<file path="src/rtl/seq_approx_div_pkg.sv">
// Shared types for the sequential restoring divider with approximate low-order rows.
// Holds the controller state encoding, the subtractor cell mode and the row-mode rule.
package seq_approx_div_pkg;

  typedef enum logic [1:0] {
    IDLE = 2'd0,
    BUSY = 2'd1,
    DONE = 2'd2
  } state_e;

  typedef enum logic {
    EXACT  = 1'b0,
    APPROX = 1'b1
  } cell_mode_e;

  // Quotient bits below approx_rows are produced by approximate cells.
  function automatic cell_mode_e row_mode(input int unsigned row, input int unsigned approx_rows);
    return (row < approx_rows) ? APPROX : EXACT;
  endfunction

endpackage

</file>
<file path="src/rtl/approx_sub_cell.sv">
// One-bit borrow subtractor cell computing x - y - bin.
// The mode input selects the exact full subtractor or the approximate truth table.
module approx_sub_cell
  import seq_approx_div_pkg::*;
(
  input  cell_mode_e mode_i,
  input  logic       x_i,
  input  logic       y_i,
  input  logic       bin_i,
  output logic       diff_o,
  output logic       bout_o
);

  logic [2:0] code;

  assign code = {x_i, y_i, bin_i};

  // NOTE: both outputs get a value before any branch so no path leaves them unassigned (no latch).
  always_comb begin
    diff_o = x_i ^ y_i ^ bin_i;
    bout_o = (~x_i & y_i) | (~(x_i ^ y_i) & bin_i);
    if (mode_i == APPROX) begin
      case (code)
        3'b000:  {diff_o, bout_o} = 2'b11;
        3'b001:  {diff_o, bout_o} = 2'b00;
        3'b010:  {diff_o, bout_o} = 2'b00;
        3'b011:  {diff_o, bout_o} = 2'b00;
        3'b100:  {diff_o, bout_o} = 2'b01;
        3'b101:  {diff_o, bout_o} = 2'b11;
        3'b110:  {diff_o, bout_o} = 2'b11;
        default: {diff_o, bout_o} = 2'b10;
      endcase
    end
  end

endmodule

</file>
<file path="src/rtl/seq_approx_divider.sv">
// Radix-2 restoring divider, one quotient bit per cycle, 2W/W -> W quotient and remainder.
// A single W-cell subtractor row is reused every cycle; low-order rows switch to approximate cells.
module seq_approx_divider
  import seq_approx_div_pkg::*;
#(
  parameter int W           = 8,
  parameter int APPROX_ROWS = 2
) (
  input  logic           clk,
  input  logic           rst,
  input  logic           start,
  input  logic [2*W-1:0] n,
  input  logic [W-1:0]   d,
  output logic           ready,
  output logic           done,
  output logic [W-1:0]   q,
  output logic [W-1:0]   r,
  output logic           ovf,
  output logic           dbz
);

  localparam int IW = $clog2(W);
  localparam logic [IW:0] APPROX_LIM = (IW + 1)'(APPROX_ROWS);

  state_e        state_q;
  logic [W-1:0]  nlo_q;
  logic [W-1:0]  d_q;
  logic [W-1:0]  rem_q;
  logic [W-1:0]  quo_q;
  logic [IW-1:0] idx_q;
  logic          ovf_q;
  logic          dbz_q;
  logic          done_q;
  logic          ready_q;

  // One row of the division array: trial subtraction of the divisor from the shifted remainder.
  logic [W:0]    p;
  logic [W:0]    borrow;
  logic [W-1:0]  diff;
  logic          qbit;
  logic [W-1:0]  rem_d;
  cell_mode_e    cell_mode;

  assign p         = {rem_q, nlo_q[idx_q]};
  assign borrow[0] = 1'b0;
  assign cell_mode = ({1'b0, idx_q} < APPROX_LIM) ? APPROX : EXACT;

  for (genvar k = 0; k < W; k++) begin : g_row
    approx_sub_cell u_cell (
      .mode_i (cell_mode),
      .x_i    (p[k]),
      .y_i    (d_q[k]),
      .bin_i  (borrow[k]),
      .diff_o (diff[k]),
      .bout_o (borrow[k+1])
    );
  end

  // A set carry-out bit of P means P >= 2^W > d, so the subtraction always succeeds.
  assign qbit  = p[W] | ~borrow[W];
  assign rem_d = qbit ? diff : p[W-1:0];

  // NOTE: every register here uses non-blocking assignment so all state updates see pre-edge values.
  always_ff @(posedge clk) begin
    if (rst) begin
      state_q <= IDLE;
      nlo_q   <= '0;
      d_q     <= '0;
      rem_q   <= '0;
      quo_q   <= '0;
      idx_q   <= '0;
      ovf_q   <= 1'b0;
      dbz_q   <= 1'b0;
      done_q  <= 1'b0;
      ready_q <= 1'b1;
    end else begin
      case (state_q)
        IDLE, DONE: begin
          done_q <= 1'b0;
          if (start) begin
            nlo_q   <= n[W-1:0];
            d_q     <= d;
            rem_q   <= n[2*W-1:W];
            idx_q   <= IW'(W - 1);
            ovf_q   <= (n[2*W-1:W] >= d) && (d != '0);
            dbz_q   <= (d == '0);
            ready_q <= 1'b0;
            state_q <= BUSY;
          end else begin
            state_q <= IDLE;
          end
        end
        BUSY: begin
          quo_q[idx_q] <= qbit;
          rem_q        <= rem_d;
          if (idx_q == '0) begin
            state_q <= DONE;
            done_q  <= 1'b1;
            ready_q <= 1'b1;
          end else begin
            idx_q <= idx_q - 1'b1;
          end
        end
        default: begin
          state_q <= IDLE;
          done_q  <= 1'b0;
          ready_q <= 1'b1;
        end
      endcase
    end
  end

  assign ready = ready_q;
  assign done  = done_q;
  assign q     = quo_q;
  assign r     = rem_q;
  assign ovf   = ovf_q;
  assign dbz   = dbz_q;

endmodule
</file>
<file path="config.mk">
export PLATFORM = asap7
export DESIGN_NAME = seq_approx_divider
export DESIGN_NICKNAME = d
export VERILOG_FILES = /design/src/rtl/seq_approx_div_pkg.sv /design/src/rtl/approx_sub_cell.sv /design/src/rtl/seq_approx_divider.sv
export SDC_FILE = /design/constraint.sdc
export NUM_CORES = 1
export LEC_CHECK = 0
export BUFFER_PORTS_ARGS = -buffer_cell BUFx2_ASAP7_75t_R
export CAP_MARGIN = 20
export CORE_UTILIZATION = 58
export CORNER = TC
export DETAILED_ROUTE_END_ITERATION = 16
export GPL_TIMING_DRIVEN = 0
export HOLD_SLACK_MARGIN = 12.0
export PLACE_DENSITY = 0.91
export SLEW_MARGIN = 0
export SYNTH_ARGS = -nofsm -noshare
export SYNTH_HDL_FRONTEND = slang
export SYNTH_SLANG_ARGS = --single-unit
export TNS_END_PERCENT = 10
</file>
<file path="constraint.sdc">
# times in ps, capacitances in fF
create_clock -name clk -period 493 [get_ports clk]
set_input_delay 0 -clock clk [delete_from_list [all_inputs] [get_ports clk]]
set_output_delay 0 -clock clk [all_outputs]
set_load 0.5 [all_outputs]
</file>
==> run metrics <==
status completed; setup_tns 0 ps; CP most frequent cell OA211x2; DRC viols 0; Vias/cell 7.306; Tot Pwr ~0.00032 W; Distinct cells, synth 35; ys async rst share 0; first-pass GRT wire length 1618 microns; Peak VDD IR 1.543 mV; WP data arrival just over 500 ps; FMAX 2.166 GHz; nets 472; worst-case clock skew 6.304 ps; worst-path cell chain NOR2x2, OA211x2, AO221x1, OA31x2, OR4x1, AO21x2, OA211x2, NOR2x1, OR3x1, AO32x1; crit-path max cell delay ~83 ps; WL M3 527 microns; clock slew at reported path FFs 41 ps; Final Hold Vio Count 0; vias in the first global route around 3400; flops & latches, synth 41; Seq/Total Area, Yosys 0.2987; vias 3697; critical path launch point type register; ANT cells 0; setup bufs post-CTS 0; H-Tree Depth 2; Clock Root Buffer BUFx2; Synth Warn # 1; RSZ-0062 raised after global routing no; Post-Syn Instances 335; clock buffer count from CTS 5; crit path kind reg -> reg; worst min path class in -> reg; syn nets 362; wire length on M4 131 microns; worst skew pair latency 58 ps; CP endpoint kind register; Syn-to-layout area delta 24.66%; # setup viols final 0; drt pass-1 iters 4; CTS tree done; power per cell area 6444 mW/mm^2; ANT nets after route 0; Die Wd about 10 microns; largest net degree at the start of global routing 14; placer congestion estimate 0.5430; Wirelength per Cell 2.047 microns; Final Slew Violations 0; Pleak 42.02 nW; die height 10.31 microns; Primary FF master, synth DFFHQNx1; PortBufs 45; final WL between 1000 and 1500 microns; family with the most delay on the worst path compound AO/OA/AOI/OAI gates; CORE AREA 66.92 sq um; GRT Resource Usage Total 0.1178; Die Area 106.2 sq um; clock buffer depth 2; Worst Tran Pin Value 79.10 ps; Max Cap Viol 0; Initial Util 0.5980; M2 Wirelength 330 microns; fin crit period 461.8 ps; post-DP HPWL 660.4 microns; IO Pins 47; Critical Path RT 537 ps; Mapped Area 40.02 sq um; share of layout cells above drive strength 1 0.5000; CP max-delay cell DFFHQNx1; worst-path fanout max 8; period utilisation layout 0.9367; DRT iter0 DRCs 110; row count 30; GRT overflow 0; syn_area_per_cell between 0.1 and 0.15 sq um; Buf/Inv on CP 0; Clock Sinks 41; worst relative slew slack 0.7528
[sequential cells by signal (all words and copies together) (netlist names), 2 cells and up]
| signal | cells |
|---|---|
| q | 8 |
| idx_q | 3 |
| state_q | 2 |
| d_q | 8 |
| r | 8 |
| nlo_q | 8 |
[worst register-to-register path, stage delays in order, from the launching register on]
cell	delay (ps)
DFFHQNx1	83
NOR2x2	29
OA211x2	45
AO221x1	34
OA31x2	32
OR4x1	44
AO21x2	35
OA211x2	52
NOR2x1	43
OR3x1	27
AO32x1	24
[kinds of logic (layout without fill, tap and decap cells)]
| group | Yosys count | after routing | share of synthesized area |
|---|---|---|---|
| AO/OA/AOI/OAI | 101 | 101 | 0.3016 |
| XOR/XNOR | 5 | 5 | 0.02077 |
| adder cells (fa/ha/maj) | 7 | 7 | 0.02295 |
| buffers and inverters | 64 | 175 | 0.09144 |
| flip-flops | 41 | 41 | 0.2987 |
| AND/OR/NAND/NOR | 117 | 117 | 0.2645 |
[final timing paths]
kind              startpoint      to  slack, ps  cells after the start
setup / recovery    idx_q[2]    r[3]         31                     10
hold / removal          d[7]  d_q[7]         14                      4
setup reg to reg    idx_q[2]    r[3]         31                     10
hold reg to reg         done    done         61                      1
[synthesized netlist by cell type (5+ instances only)]
library cell,number,area share
INVx1,43,0.047
DFFHQNx1,41,0.30
NAND2x1,35,0.077
OA211x2,35,0.10
AND2x2,21,0.046
AO21x1,20,0.044
AND3x1,16,0.035
BUFx2,16,0.029
OR3x1,13,0.028
AOI21x1,12,0.035
NOR2x1,10,0.022
OR2x2,10,0.022
MAJx2,7,0.023
AO32x1,6,0.017
AOI211x1,6,0.026
OA22x2,5,0.018
OAI21x1,5,0.015
[per-stage QoR]
stage                     instances    util  hold WS, ps  cell area, sq um  worst slack, ps
after floorplan                 335       -        19.40             40.02            66.79
after global placement          440  0.6732        34.50             45.05            41.69
after detailed placement        440  0.6732        35.02             45.05            38.11
after CTS                       505  0.7444        12.81             49.82            33.39
after global routing            506  0.7455        12.47             49.89            16.04
final                           506  0.7455        13.81             49.89            31.23
[cells in the final DEF, fill, tap and decap left out, types with 7 or more instances in the layout]
master	instances
AOI21x1	12
INVx1	43
MAJx2	7
OA211x2	35
NOR2x1	10
AND2x2	21
DFFHQNx1	41
AND3x1	16
BUFx2	125
OR3x1	13
OR2x2	10
AO21x1	20
NAND2x1	35
[final cells by class]
class	instances	area, sq um
Multi-Input combinational cell	230	24.41
Fill cell	269	17.03
Sequential cell	41	11.96
Timing Repair Buffer	103	7.509
Inverter	43	1.881
Buffer	21	1.779
Tap cell	60	1.750
Clock buffer	6	0.4374
Clock inverter	2	0.1750
[per-layer routing]
metal / GRT usage / up-vias / part of all wire
M4: 0.02807 / 49 / 0.13
M2: 0.2443 / 1920 / 0.32
M5: 0.04478 / 0 / 0.045
M6: 0 / 0 / 0
M3: 0.2514 / 342 / 0.51
M1: - / 1386 / -
M7: 0 / - / 0
[where the power goes]
| part | switching (W) | internal, W | total [W] | leakage (nW) |
|---|---|---|---|---|
| Combinational | 0.0000763 | 0.0000753 | 0.000152 | 32.2 |
| Sequential | 0.00000990 | 0.000110 | 0.000120 | 9.22 |
| Clock | 0.0000354 | 0.0000145 | 0.0000499 | 0.614 |
[repair_timing]
action | CTS | global route
hold endpoints to repair | 33 | 1
resized for setup | 0 | 0
hold buffers | 57 | 1
No activity file was read; power rests on OpenSTA's default activity.
